`config.mk`:
```
export PLATFORM = asap7
export DESIGN_NAME = button_pulse_conditioner_flat
export DESIGN_NICKNAME = d
export VERILOG_FILES = /design/src/rtl/button_pulse_conditioner_if.sv /design/src/rtl/button_pulse_conditioner.sv /design/src/flat_wrapper.sv
export SDC_FILE = /design/constraint.sdc
export NUM_CORES = 1
export LEC_CHECK = 0
export BUFFER_PORTS_ARGS = -buffer_cell BUFx2_ASAP7_75t_R
export CAP_MARGIN = 20
export CORE_ASPECT_RATIO = 1.1
export CORE_UTILIZATION = 65
export CORNER = BC
export DETAILED_ROUTE_END_ITERATION = 16
export MAX_ROUTING_LAYER = M5
export PLACE_DENSITY = 0.93
export SLEW_MARGIN = 20
export SYNTH_ARGS = -nofsm -noshare
export SYNTH_HDL_FRONTEND = slang
export SYNTH_SLANG_ARGS = --single-unit
```
`constraint.sdc`:
```
# times in ps, capacitances in fF
create_clock -name clk -period 554 [get_ports clk]
set_input_delay 110.8 -clock clk [delete_from_list [all_inputs] [get_ports clk]]
set_output_delay 110.8 -clock clk [all_outputs]
set_load 5 [all_outputs]
```
`src/rtl/button_pulse_conditioner_if.sv`:
```
// Button-side and PWM-side signals of the push-button conditioner.
// The master drives the raw buttons and the repeat enable. The slave returns the pulses, the levels and the tick.
interface button_pulse_conditioner_if;
    logic btn_inc_raw;
    logic btn_dec_raw;
    logic en_repeat;
    logic duty_inc;
    logic duty_dec;
    logic inc_level;
    logic dec_level;
    logic tick;

    modport master (
        output btn_inc_raw, btn_dec_raw, en_repeat,
        input  duty_inc, duty_dec, inc_level, dec_level, tick
    );

    modport slave (
        input  btn_inc_raw, btn_dec_raw, en_repeat,
        output duty_inc, duty_dec, inc_level, dec_level, tick
    );
endinterface

```
`src/rtl/button_pulse_conditioner.sv`:
```
// Synchronises and debounces the inc/dec buttons, then issues single-cycle duty pulses.
// The pulses support hold-to-repeat and mutual-exclusion arbitration. Channel 0 is inc and channel 1 is dec.
//
// state  | meaning
// IDLE   | button released, waiting for a debounced rise
// DELAY  | pressed and pulsed, counting ticks to the first auto-repeat
// REPEAT | auto-repeating every REPEAT_RATE ticks
// HOLD   | pressed but silent until released
module button_pulse_conditioner #(
    parameter int TICK_DIV    = 250000,
    parameter int STABLE_CNT  = 4,
    parameter int REPEAT_DLY  = 8,
    parameter int REPEAT_RATE = 2
) (
    input  logic clk,
    input  logic rst,
    button_pulse_conditioner_if.slave bus
);
    localparam int TW   = (TICK_DIV > 1) ? $clog2(TICK_DIV) : 1;
    localparam int SW   = $clog2(STABLE_CNT + 1);
    localparam int RMAX = (REPEAT_DLY > REPEAT_RATE) ? REPEAT_DLY : REPEAT_RATE;
    localparam int RW   = $clog2(RMAX + 1);
    localparam logic [TW-1:0] TICK_LAST   = TW'(TICK_DIV - 1);
    localparam logic [SW-1:0] STABLE_LAST = SW'(STABLE_CNT);
    localparam logic [RW-1:0] DLY_N       = RW'(REPEAT_DLY);
    localparam logic [RW-1:0] RATE_N      = RW'(REPEAT_RATE);

    typedef enum logic [1:0] {IDLE, DELAY, REPEAT, HOLD} state_t;

    logic [1:0]    sync1, sync2;
    logic [TW-1:0] tick_cnt, tick_cnt_nxt;
    logic          tick_q;
    logic [1:0]    level_q, level_d, rise, fall, other_lvl, fire, pulse_q;
    logic [SW-1:0] stab_q [2];
    logic [SW-1:0] stab_d [2];
    state_t        state_q [2];
    state_t        state_d [2];
    logic [RW-1:0] rcnt_q [2];
    logic [RW-1:0] rcnt_d [2];

    assign tick_cnt_nxt = (tick_cnt == TICK_LAST) ? '0 : tick_cnt + TW'(1);

    always_ff @(posedge clk) begin
        if (rst) begin
            sync1    <= '0;
            sync2    <= '0;
            tick_cnt <= '0;
            tick_q   <= 1'b0;
        end else begin
            sync1    <= {bus.btn_dec_raw, bus.btn_inc_raw};
            sync2    <= sync1;
            tick_cnt <= tick_cnt_nxt;
            tick_q   <= (tick_cnt_nxt == TICK_LAST);
        end
    end

    always_comb begin
        level_d = level_q;
        for (int c = 0; c < 2; c++) begin
            stab_d[c] = stab_q[c];
            if (tick_q) begin
                if (sync2[c] == level_q[c]) begin
                    stab_d[c] = '0;
                end else if (stab_q[c] + SW'(1) == STABLE_LAST) begin
                    level_d[c] = ~level_q[c];
                    stab_d[c]  = '0;
                end else begin
                    stab_d[c] = stab_q[c] + SW'(1);
                end
            end
        end
    end

    // Arbitration looks at the other channel's level after this tick's update.
    assign rise      = level_d & ~level_q;
    assign fall      = level_q & ~level_d;
    assign other_lvl = {level_d[0], level_d[1]};

    always_ff @(posedge clk) begin
        if (rst) begin
            level_q <= '0;
            pulse_q <= '0;
            for (int c = 0; c < 2; c++) begin
                stab_q[c]  <= '0;
                state_q[c] <= IDLE;
                rcnt_q[c]  <= '0;
            end
        end else begin
            level_q <= level_d;
            pulse_q <= fire;
            for (int c = 0; c < 2; c++) begin
                stab_q[c]  <= stab_d[c];
                state_q[c] <= state_d[c];
                rcnt_q[c]  <= rcnt_d[c];
            end
        end
    end

    always_comb begin
        for (int c = 0; c < 2; c++) begin
            state_d[c] = state_q[c];
            rcnt_d[c]  = rcnt_q[c];
            if (tick_q) begin
                if (fall[c]) begin
                    state_d[c] = IDLE;
                    rcnt_d[c]  = '0;
                end else begin
                    case (state_q[c])
                        IDLE: if (rise[c]) begin
                            rcnt_d[c]  = '0;
                            state_d[c] = (!other_lvl[c] && bus.en_repeat) ? DELAY : HOLD;
                        end
                        DELAY: if (!bus.en_repeat || other_lvl[c]) begin
                            state_d[c] = HOLD;
                            rcnt_d[c]  = '0;
                        end else if (rcnt_q[c] + RW'(1) == DLY_N) begin
                            state_d[c] = REPEAT;
                            rcnt_d[c]  = '0;
                        end else begin
                            rcnt_d[c] = rcnt_q[c] + RW'(1);
                        end
                        REPEAT: if (!bus.en_repeat || other_lvl[c]) begin
                            state_d[c] = HOLD;
                            rcnt_d[c]  = '0;
                        end else if (rcnt_q[c] + RW'(1) == RATE_N) begin
                            rcnt_d[c] = '0;
                        end else begin
                            rcnt_d[c] = rcnt_q[c] + RW'(1);
                        end
                        default: ;
                    endcase
                end
            end
        end
    end

    always_comb begin
        fire = '0;
        for (int c = 0; c < 2; c++) begin
            if (tick_q && !fall[c] && !other_lvl[c]) begin
                case (state_q[c])
                    IDLE:    fire[c] = rise[c];
                    DELAY:   fire[c] = bus.en_repeat && (rcnt_q[c] + RW'(1) == DLY_N);
                    REPEAT:  fire[c] = bus.en_repeat && (rcnt_q[c] + RW'(1) == RATE_N);
                    default: fire[c] = 1'b0;
                endcase
            end
        end
    end

    assign bus.duty_inc  = pulse_q[0];
    assign bus.duty_dec  = pulse_q[1];
    assign bus.inc_level = level_q[0];
    assign bus.dec_level = level_q[1];
    assign bus.tick      = tick_q;
endmodule
```
`src/flat_wrapper.sv`:
```
// flat-port wrapper written by rule: the top's interface ports become plain ports
module button_pulse_conditioner_flat 
#(
    parameter int TICK_DIV    = 250000,
    parameter int STABLE_CNT  = 4,
    parameter int REPEAT_DLY  = 8,
    parameter int REPEAT_RATE = 2
)
  (clk, rst, bus_btn_inc_raw, bus_btn_dec_raw, bus_en_repeat, bus_duty_inc, bus_duty_dec, bus_inc_level, bus_dec_level, bus_tick);
  button_pulse_conditioner_if bus_i ();
  input  logic clk;
  input  logic rst;
  input wire logic [$bits(bus_i.btn_inc_raw)-1:0] bus_btn_inc_raw;
  input wire logic [$bits(bus_i.btn_dec_raw)-1:0] bus_btn_dec_raw;
  input wire logic [$bits(bus_i.en_repeat)-1:0] bus_en_repeat;
  output wire logic [$bits(bus_i.duty_inc)-1:0] bus_duty_inc;
  output wire logic [$bits(bus_i.duty_dec)-1:0] bus_duty_dec;
  output wire logic [$bits(bus_i.inc_level)-1:0] bus_inc_level;
  output wire logic [$bits(bus_i.dec_level)-1:0] bus_dec_level;
  output wire logic [$bits(bus_i.tick)-1:0] bus_tick;
  assign bus_i.btn_inc_raw = bus_btn_inc_raw;
  assign bus_i.btn_dec_raw = bus_btn_dec_raw;
  assign bus_i.en_repeat = bus_en_repeat;
  assign bus_duty_inc = bus_i.duty_inc;
  assign bus_duty_dec = bus_i.duty_dec;
  assign bus_inc_level = bus_i.inc_level;
  assign bus_dec_level = bus_i.dec_level;
  assign bus_tick = bus_i.tick;
  button_pulse_conditioner #(.TICK_DIV(TICK_DIV), .STABLE_CNT(STABLE_CNT), .REPEAT_DLY(REPEAT_DLY), .REPEAT_RATE(REPEAT_RATE)) u_core (.clk(clk), .rst(rst), .bus(bus_i));
endmodule
```
==> impl_results.md, run 1 <==
* Status: finished clean
* Worst path buffer plus inverter count at 2
* Synthesized flop and latch total at 45
* Setup Skew at 4.49 ps
* Crit-path max cell delay at 70 ps
* Placed cell areas at 37.3 sq um
* Slew @ Worst Pin at 143 ps
* Seq pwr share at 0.633
* Psw at 44.7 uW
* DRT Wirelength at 538 um
* Share of cells above drive strength 1 at 0.277
* Final core occ at 0.715
* Critical Path AT at 196 ps
* Total congestion overflow at 0
* Die X at 9.08 um
* Synth area leader: DFFHQNx1
* Largest cells by area after synthesis: DFFHQNx1 (37%), NOR2x1 (6.1%), AND3x1 (5.1%)
* Worst R2R Start: u_core.bus.tick
* CTS tree: built
* CTS buffer count at 5
* Fillers at 270
* Via density at 6.88
* Post-Synthesis Cell Area at 35.9 sq um
* Total track usage at 0.101
* Drt first pass iters at 4
* Synth Net Count at 290
* Core Area at 53.1 sq um
* Type of the most critical hold path: register to register
* Diodes inserted at 0
* Initial Util at 0.676
* Final Hold Viols at 0
* Reg-to-reg setup timing slack at 291 ps
* Dpl cells at 338
* Min cycle time layout at 307 ps
* Max FO, Critical Path at 13
* Worst-Skew Late Latency at 41 ps
* # DRC at 0
* Hold Path Stages at 1
* Slew HR at 0.555
* RR Endpoint: u_core.rcnt_q[0][2]
* Maximum clock path buffer count at 2
* CP endpoint kind: output port
* Cell Count, Final, Fillers Out at 345
* Wire per inst at 1.56 um
* Clock Power Share at 0.328
* DP HPWL at 389 um
* Critical path cell sequence: INVx1 -> BUFx2
* Combinational cell fraction of total power at 0.039
* Top cell type's share of synthesized area at 0.366
* Crit Path Class: register to output port
* Post CTS Setup Buffer Count at 0
* Final instance area at 37.9 sq um
* Leakage at 23.0 nW
* Post-synthesis sequential area ratio at 0.366
* Routability cong. at 0.564
* Hold Buf Count CTS at 0
* Worst Setup Start Kind: register
* Final setup fails at 0
* Pwr dens at 5180 nW/um^2
* Final Max Slew Viols at 0
* Via count at 2373
* CP Depth at 2
* Max H-tree Level at 2
* Die Span Y at 9.79 um
* Hold Path Sink: u_core.sync2[1]
* Final TNS setup at 0 ps
* CP top delay family: buffers and inverters
* Area Overhead vs Synth at 5.78%
* 1st-iter DRT viols at 37
* Fmax at 3260 MHz
* Yosys cell types at 30
* Top Ports at 10
* Synthesized instance count at 285
* CTS Sinks at 45
* Vias in the first global route at 2166
* Clock-pin slew on the worst setup and hold paths at 30 ps
* Total die area at 88.9 sq um
* Min-delay src: u_core.sync1[1]
* Max-cap viol count at 0
* Core Rows at 28
* Cts repair resizes at 0
* Switching Fraction at 0.227
* Max VDD drop at 1180 uV
* Clock root buffer: BUFx2
* Req. time, crit path at 443 ps
* Tcrit/Tclk final at 0.553
* Worst path slowest cell: DFFHQNx1
* R2R cell count at 6
* Final ANT Viol Nets at 0
* Internal power at 152 uW
* Synth Warn # at 1
* Largest net degree at the start of global routing at 29
* IO buf count at 9
* RSZ-0062 raised after global routing: false
* NumNets Final at 294
* First-pass GRT wire length at 909 um
* Synth Area per Inst at 0.126 sq um
==> worst max path at each step <==
stage | from | end | slack [ps]
after global routing | u_core.bus.tick | bus_tick | 240
after global placement | rst | u_core.pulse_q[1] | 275
after detailed placement | rst | u_core.pulse_q[1] | 272
final | u_core.bus.tick | bus_tick | 247
after CTS | u_core.bus.tick | bus_tick | 248
after floorplan | u_core.tick_cnt[3] | u_core.bus.tick | 310
==> cell usage after synthesis <==
cell type   n
DFFHQNx1   45
INVx1      33
NOR2x1     25
AND3x1     21
AND2x2     20
NAND2x1    13
OAI21x1    13
AND4x1     12
OA21x2     12
BUFx2      11
OR3x1      11
AO21x1      9
OA211x2     9
OR2x2       7
XOR2x2      7
OR4x1       6
OR5x1       5
XNOR2x2     5
AOI21x1     4
AND5x1      3
AO221x1     2
AO32x1      2
NOR3x1      2
OA31x2      2
AND5x2      1
AO22x1      1
AO33x2      1
BUFx3       1
OAI22x1     1
XNOR2x1     1
==> power groups by stage <==
stage / combinational, mW / clock, mW / sequential (mW)
2_1_floorplan: 0.00638 / 0 / 0.129
3_3_place_gp: 0.00750 / 0 / 0.129
3_5_place_dp: 0.00762 / 0 / 0.129
4_1_cts: 0.00765 / 0.0648 / 0.124
5_1_grt: 0.00795 / 0.0682 / 0.125
6_report: 0.00761 / 0.0644 / 0.124
==> layer usage <==
metal  GRT usage  up-vias  routed length, um
M6             -        0                  0
M5        0.0156        0                  7
M7             -        -                  0
M2         0.184     1251                215
M1             -      992                  -
M4        0.0202       14                 42
M3         0.158      116                272
==> through the flow <==
stage / setup slack (ps) / total power [mW] / hold slack, ps
finish: 247 / 0.196 / 33.1
global route: 240 / 0.201 / 33.0
CTS: 248 / 0.197 / 33.3
detailed placement: 272 / 0.137 / 34.6
global placement: 275 / 0.137 / 33.3
floorplan: 310 / 0.135 / 32.8
==> final cells by class <==
cell class	instances	area (sq um)	area share
Tap cell	56	1.63	0.0431
Clock inverter	1	0.0729	0.00192
Inverter	33	1.44	0.0381
Clock buffer	6	0.598	0.0158
Sequential cell	45	13.1	0.346
Timing Repair Buffer	9	0.656	0.0173
Multi-Input combinational cell	195	20.4	0.538
==> cell usage in the layout, fill, tap and decap left out, types with 7 or more instances in the layout <==
cell,netlist,routed
DFFHQNx1,45,45
INVx1,33,33
NOR2x1,25,25
AND3x1,21,21
AND2x2,20,20
BUFx2,11,14
NAND2x1,13,13
OAI21x1,13,13
AND4x1,12,12
OA21x2,12,12
OR3x1,11,11
OA211x2,9,9
AO21x1,9,9
OR2x2,7,7
XOR2x2,7,7
==> state kept, by name, indices dropped and copies added (netlist names) <==
| name | cells |
|---|---|
| u_core.bus.tick | 1 |
| u_core.level_q | 2 |
| u_core.pulse_q | 2 |
| u_core.rcnt_q | 8 |
| u_core.stab_q | 6 |
| u_core.state_q | 4 |
| u_core.sync1 | 2 |
| u_core.sync2 | 2 |
| u_core.tick_cnt | 18 |
==> kinds of logic (layout without fill, tap and decap cells) <==
| logic type | count (synthesis) | after routing | share of synthesized area |
|---|---|---|---|
| and+or+nand+nor | 126 | 126 | 0.331 |
| xor gates and xnor gates | 13 | 13 | 0.0586 |
| AOI/OAI and AO/OA | 56 | 56 | 0.179 |
| buffers and inverters | 45 | 49 | 0.0651 |
| DFF | 45 | 45 | 0.366 |
Power figures use the tool's default switching activity.
==> run 2, diff against run 1 <==
- CORE_UTILIZATION: 65 -> 61
- PLACE_DENSITY: 0.93 -> 0.89
- clock period: 554 -> 315 ps (I/O delays scaled with it)
==> run 2 against run 1 <==
Sequential share of layout area shrank 0.13 points. Worst hold slack worse by 0.77 ps. Critical path depth up 1. Final area is 0.38% higher. Register-to-register slack worse by 230 ps. Core utilization fell by 4.3 points. Setup slack got worse by 190 ps. Final cell count up 1.4%. Critical path type unchanged.
==> impl_results.md, run 2 (synthesis results as in run 1) <==
* Status: finished clean
* CTS buffer count at 5 (unchanged)
* Total congestion overflow at 0 (unchanged)
* Multi-input gate area at 20.4 sq um (unchanged)
* Final ANT Viol Nets at 0 (unchanged)
* Clock Power Share at 0.301 (-0.027)
* Tcrit/Tclk final at 0.813
* Cts repair resizes at 0 (unchanged)
* Setup Skew at 4.40 ps (-0.0903 ps)
* CTS tree: built
* Dpl cells at 342 (+1.2%)
* Final instance area at 38.1 sq um (+0.38%)
* Post CTS Setup Buffer Count at 0 (unchanged)
* CP endpoint kind: output port
* Psw at 76.9 uW (+72%)
* Most common cell after layout, fill and taps aside: DFFHQNx1
* Die X at 9.31 um (+2.5%)
* Via density at 6.86 (-0.27%)
* Routability cong. at 0.569 (+0.98%)
* Fillers at 295 (+9.3%)
* CTS Sinks at 45 (unchanged)
* Setup WS post-layout at 58.8 ps (-189 ps)
* Pwr dens at 8740 nW/um^2 (+69%)
* Clock-pin slew on the worst setup and hold paths at 27 ps (-3 ps)
* Die Span Y at 10.0 um (+2.6%)
* Crit Path Class: register to output port
* Share of cells above drive strength 1 at 0.284 (+0.00743)
* Seq pwr share at 0.657 (+0.024)
* Max FFs per register at 18 (unchanged)
* DP Worst Slack at 61.7 ps (-210 ps)
* # DRC at 0 (unchanged)
* Fmax at 3900 MHz
* Max H-tree Level at 2 (unchanged)
* Diodes inserted at 0 (unchanged)
* Req. time, crit path at 252 ps (-191 ps)
* Wl on M2 at 213 um (-0.93%)
* 1st-iter DRT viols at 29 (-22%)
* Combinational cell fraction of total power at 0.042 (+0.003)
* Worst-Skew Late Latency at 41 ps (about the same)
* Maximum clock path buffer count at 2 (unchanged)
* M4 routed WL at 38 um (-9.5%)
* Core Rows at 29 (+3.6%)
* Max FO, Critical Path at 11 (-2)
* Hold Buf Count CTS at 0 (unchanged)
* Max VDD drop at 2540 uV (+120%)
* Largest net degree at the start of global routing at 19 (-34%)
* Largest regs: u_core.tick_cnt: 18 flops, u_core.rcnt_q: 8 flops, u_core.stab_q: 6 flops
* Total track usage at 0.0981 (-0.00320)
* Placed cell areas at 37.5 sq um (+0.63%)
* Area Overhead vs Synth at 6.18%
* Routed length on M3 at 274 um (+0.74%)
* Initial Util at 0.633 (-0.0428)
* Vias in the first global route at 2253 (+4.0%)
* Final TNS setup at 0 ps (unchanged)
* Final setup fails at 0 (unchanged)
* IO buf count at 9 (unchanged)
* Most frequent cells in the layout: DFFHQNx1 (45), INVx1 (33), NOR2x1 (25), AND3x1 (21), AND2x2 (20)
* Critical Path AT at 193 ps (-3 ps)
* First-pass GRT wire length at 942 um (+3.6%)
* Final Hold Viols at 0 (unchanged)
* RSZ-0062 raised after global routing: false
* Cell Count, Final, Fillers Out at 350 (+1.4%)
* DP HPWL at 402 um (+3.3%)
* Final Max Slew Viols at 0 (unchanged)
* DRT Wirelength at 534 um (-0.74%)
* Most flops, register: u_core.tick_cnt
* Min cycle time layout at 256 ps
* Total die area at 93.5 sq um (+5.1%)
* Slew @ Worst Pin at 69.0 ps (-73.6 ps)
* NumNets Final at 296 (+0.68%)
* Drt first pass iters at 4 (unchanged)
* Top Ports at 10 (unchanged)
* Total power at 333 uW (+69%)
* Via count at 2401 (+1.2%)
* Sequential cell area at 13.1 sq um (unchanged)
* Slew HR at 0.784 (+0.230)
* Type of the most critical hold path: input pin to register
* Core Area at 56.7 sq um (+6.8%)
* Max-cap viol count at 0 (unchanged)
* Leakage at 23.1 nW (about the same)
* Worst Setup Start Kind: register
* Clock root buffer: BUFx2
* Wire per inst at 1.53 um (-2.2%)
* Internal power at 256 uW (+69%)
* Switching Fraction at 0.231 (+0.00376)
run 2: metrics by stage:
| step | utilization | hold WS (ps) |
|---|---|---|
| floorplan | - | 32.8 |
| global placement | 0.662 | 33.0 |
| detailed placement | 0.662 | 34.1 |
| CTS | 0.672 | 31.5 |
| global route | 0.672 | 30.1 |
| finish | 0.672 | 32.3 |
run 2: path summary, 6_finish.rpt:
| kind | startpoint | to | slack [ps] | cells after the start |
|---|---|---|---|---|
| max | u_core.bus.tick | bus_tick | 59 | 3 |
| min | bus_btn_dec_raw | u_core.sync1[1] | 32 | 2 |
| max reg2reg | u_core.tick_cnt[3] | u_core.bus.tick | 60 | 6 |
| min reg2reg | u_core.sync1[1] | u_core.sync2[1] | 33 | 1 |
run 2: power by group through the flow:
stage	Combinational (mW)	Sequential, mW	Clock [mW]
after CTS	0.0139	0.219	0.102
after detailed placement	0.0138	0.227	0
after floorplan	0.0112	0.227	0
after global routing	0.0144	0.219	0.107
after global placement	0.0137	0.227	0
final	0.0138	0.219	0.100
run 2: worst max-delay path, cell delays in order, from the launching register on:
cell and delay (ps):
DFFHQNx1 68, INVx1 36, BUFx3 26, BUFx2 21
run 2: metal layers:
metal | up-vias | part of all wire | GRT usage
M1 | 997 | - | -
M2 | 1288 | 0.40 | 0.174
M3 | 106 | 0.51 | 0.154
M4 | 10 | 0.071 | 0.0192
M5 | 0 | 0.015 | 0.0175
M6 | 0 | 0 | -
M7 | - | 0 | -
run 2: final cells by class:
type,instances,area share
multi-input cells,195,0.536
well taps,58,0.0444
inverters,33,0.0379
repair buffers,11,0.0218
flip-flops and latches,45,0.345
clock buffers,8,0.0153
==> run 3, diff against run 2 <==
- clock period: 315 -> 268 ps (I/O delays scaled with it)
==> run 3 against run 2 <==
Via count up 1.7%. Register-to-register slack worse by 44 ps. Largest power group unchanged. Critical endpoint is now u_core.bus.tick. Sequential share of layout area down 0.76 points. Non-clock buffer count up 8. Wire length up 4.7%. Highest routed layer unchanged. Global-route usage up 0.50 points.
==> impl_results.md, run 3 (synthesis results as in run 1) <==
* Status: finished clean
* Final Max Slew Viols at 0 (unchanged)
* Critical Path AT at 283 ps (+90 ps)
* Min cycle time layout at 252 ps
* Worst Setup Start Kind: register
* Final TNS setup at 0 ps (unchanged)
* Total congestion overflow at 0 (unchanged)
* IO buf count at 9 (unchanged)
* NumNets Final at 304 (+2.7%)
* Max VDD drop at 3660 uV (+44%)
* Total track usage at 0.103 (+0.00500)
* Worst path slowest cell: DFFHQNx1
* Area Overhead vs Synth at 8.58%
* CP top delay family: simple AND/OR/NAND/NOR gates
* Most common cell after layout, fill and taps aside: DFFHQNx1
* Fmax at 3970 MHz
* Largest regs: u_core.tick_cnt: 18 flops, u_core.rcnt_q: 8 flops, u_core.stab_q: 6 flops
* Routed length on M3 at 288 um (+5.1%)
* Wl on M2 at 226 um (+6.1%)
* Leakage at 24.2 nW (+4.9%)
* Pwr dens at 10700 nW/um^2 (+23%)
* Setup Skew at 5.78 ps (+1.38 ps)
* Dpl cells at 350 (+2.3%)
* Most flops, register: u_core.tick_cnt
* 1st-iter DRT viols at 48 (+66%)
* Post CTS Setup Buffer Count at 0 (unchanged)
* Via count at 2443 (+1.7%)
* # DRC at 0 (unchanged)
* Tcrit/Tclk final at 0.941
* Crit-path max cell delay at 50 ps (-17 ps)
* Max FFs per register at 18 (unchanged)
* Via density at 6.82 (-0.52%)
* CP endpoint kind: register
* Max-cap viol count at 0 (unchanged)
* Fillers at 309 (+4.7%)
* Cts repair resizes at 0 (unchanged)
* First-pass GRT wire length at 978 um (+3.8%)
* Die X at 9.31 um (unchanged)
* Max H-tree Level at 2 (unchanged)
* Cell Count, Final, Fillers Out at 358 (+2.3%)
* Final setup fails at 0 (unchanged)
* Clock-pin slew on the worst setup and hold paths at 33 ps (+6 ps)
* Core Rows at 29 (unchanged)
* CTS tree: built
* Vias in the first global route at 2298 (+2.0%)
* Slew HR at 0.796 (+0.0113)
* Initial Util at 0.633 (unchanged)
* Type of the most critical hold path: input pin to register
* Hold Buf Count CTS at 0 (unchanged)
* Maximum clock path buffer count at 2 (unchanged)
* Most used cell along the critical path: OR5x1
* Diodes inserted at 0 (unchanged)
* Core Area at 56.7 sq um (unchanged)
* Slew @ Worst Pin at 65.4 ps (-3.61 ps)
* Share of cells above drive strength 1 at 0.303 (+0.0191)
* Critical path cell sequence: OR5x1 -> OR3x1 -> OR5x1 -> XOR2x2 -> AND2x2 -> AND5x2
* RSZ-0062 raised after global routing: false
* Die Span Y at 10.0 um (unchanged)
* Final ANT Viol Nets at 0 (unchanged)
* Max FO, Critical Path at 7 (-4)
* DRT Wirelength at 559 um (+4.7%)
* Clock root buffer: BUFx2
* Final Hold Viols at 0 (unchanged)
* Most frequent cells in the layout: DFFHQNx1 (45), INVx1 (33), NOR2x1 (25), AND3x1 (21), AND2x2 (20)
* Worst path buffer plus inverter count at 0 (-3)
* DP HPWL at 430 um (+7.0%)
* Crit Path Class: register to register
* Req. time, crit path at 299 ps (+47 ps)
* Worst-Skew Late Latency at 42 ps (+2 ps)
* Drt first pass iters at 2 (-2)
* Total die area at 93.5 sq um (unchanged)
* Routability cong. at 0.591 (+3.9%)
* CTS buffer count at 5 (unchanged)
* Wire per inst at 1.56 um (+2.3%)
* CTS Sinks at 45 (unchanged)
* Top Ports at 10 (unchanged)
* M4 routed WL at 35 um (-7.9%)
* Largest net degree at the start of global routing at 15 (-4)
-- run 3: stage by stage --
step           area, sq um  total power, mW  worst slack (ps)  hold WS (ps)  utilization
2_1_floorplan         35.9            0.280              24.4          32.8            -
3_3_place_gp          38.2            0.286              24.1          32.9        0.674
3_5_place_dp          38.2            0.286              20.6          34.1        0.674
4_1_cts               38.9            0.419              18.2          19.9        0.687
5_1_grt               38.9            0.426              11.8          17.9        0.687
6_report              38.9            0.417              15.8          19.4        0.687
-- run 3: layout make-up --
cell class	instances	area (sq um)	area share
multi-input combinational	195	20.4	0.524
timing repair buffer	19	1.53	0.0393
clock buffer	6	0.598	0.0154
clock inverter	2	0.146	0.00375
inverter	33	1.44	0.0371
sequential	45	13.1	0.337
tap	58	1.69	0.0434
-- run 3: worst paths after layout --
kind | from | endpoint | slack [ps] | depth (start not counted)
setup / recovery | u_core.tick_cnt[2] | u_core.bus.tick | 16 | 6
hold / removal | bus_btn_dec_raw | u_core.sync1[1] | 19 | 2
setup reg to reg | u_core.tick_cnt[2] | u_core.bus.tick | 16 | 6
hold reg to reg | u_core.sync1[0] | u_core.sync2[0] | 35 | 1
-- run 3: per-layer routing --
layer / part of all wire / GRT usage / vias to the layer above
M1: - / - / 1013
M2: 0.40 / 0.178 / 1319
M3: 0.52 / 0.167 / 102
M4: 0.063 / 0.0196 / 9
M5: 0.014 / 0.0175 / 0
M6: 0 / - / 0
M7: 0 / - / -
-- run 3: power by group --
part	leakage, nW	internal [mW]	switching [mW]	total [mW]
clock network	0.544	0.0552	0.0858	0.141
registers	7.40	0.254	0.00188	0.256
logic	16.2	0.00918	0.0110	0.0202
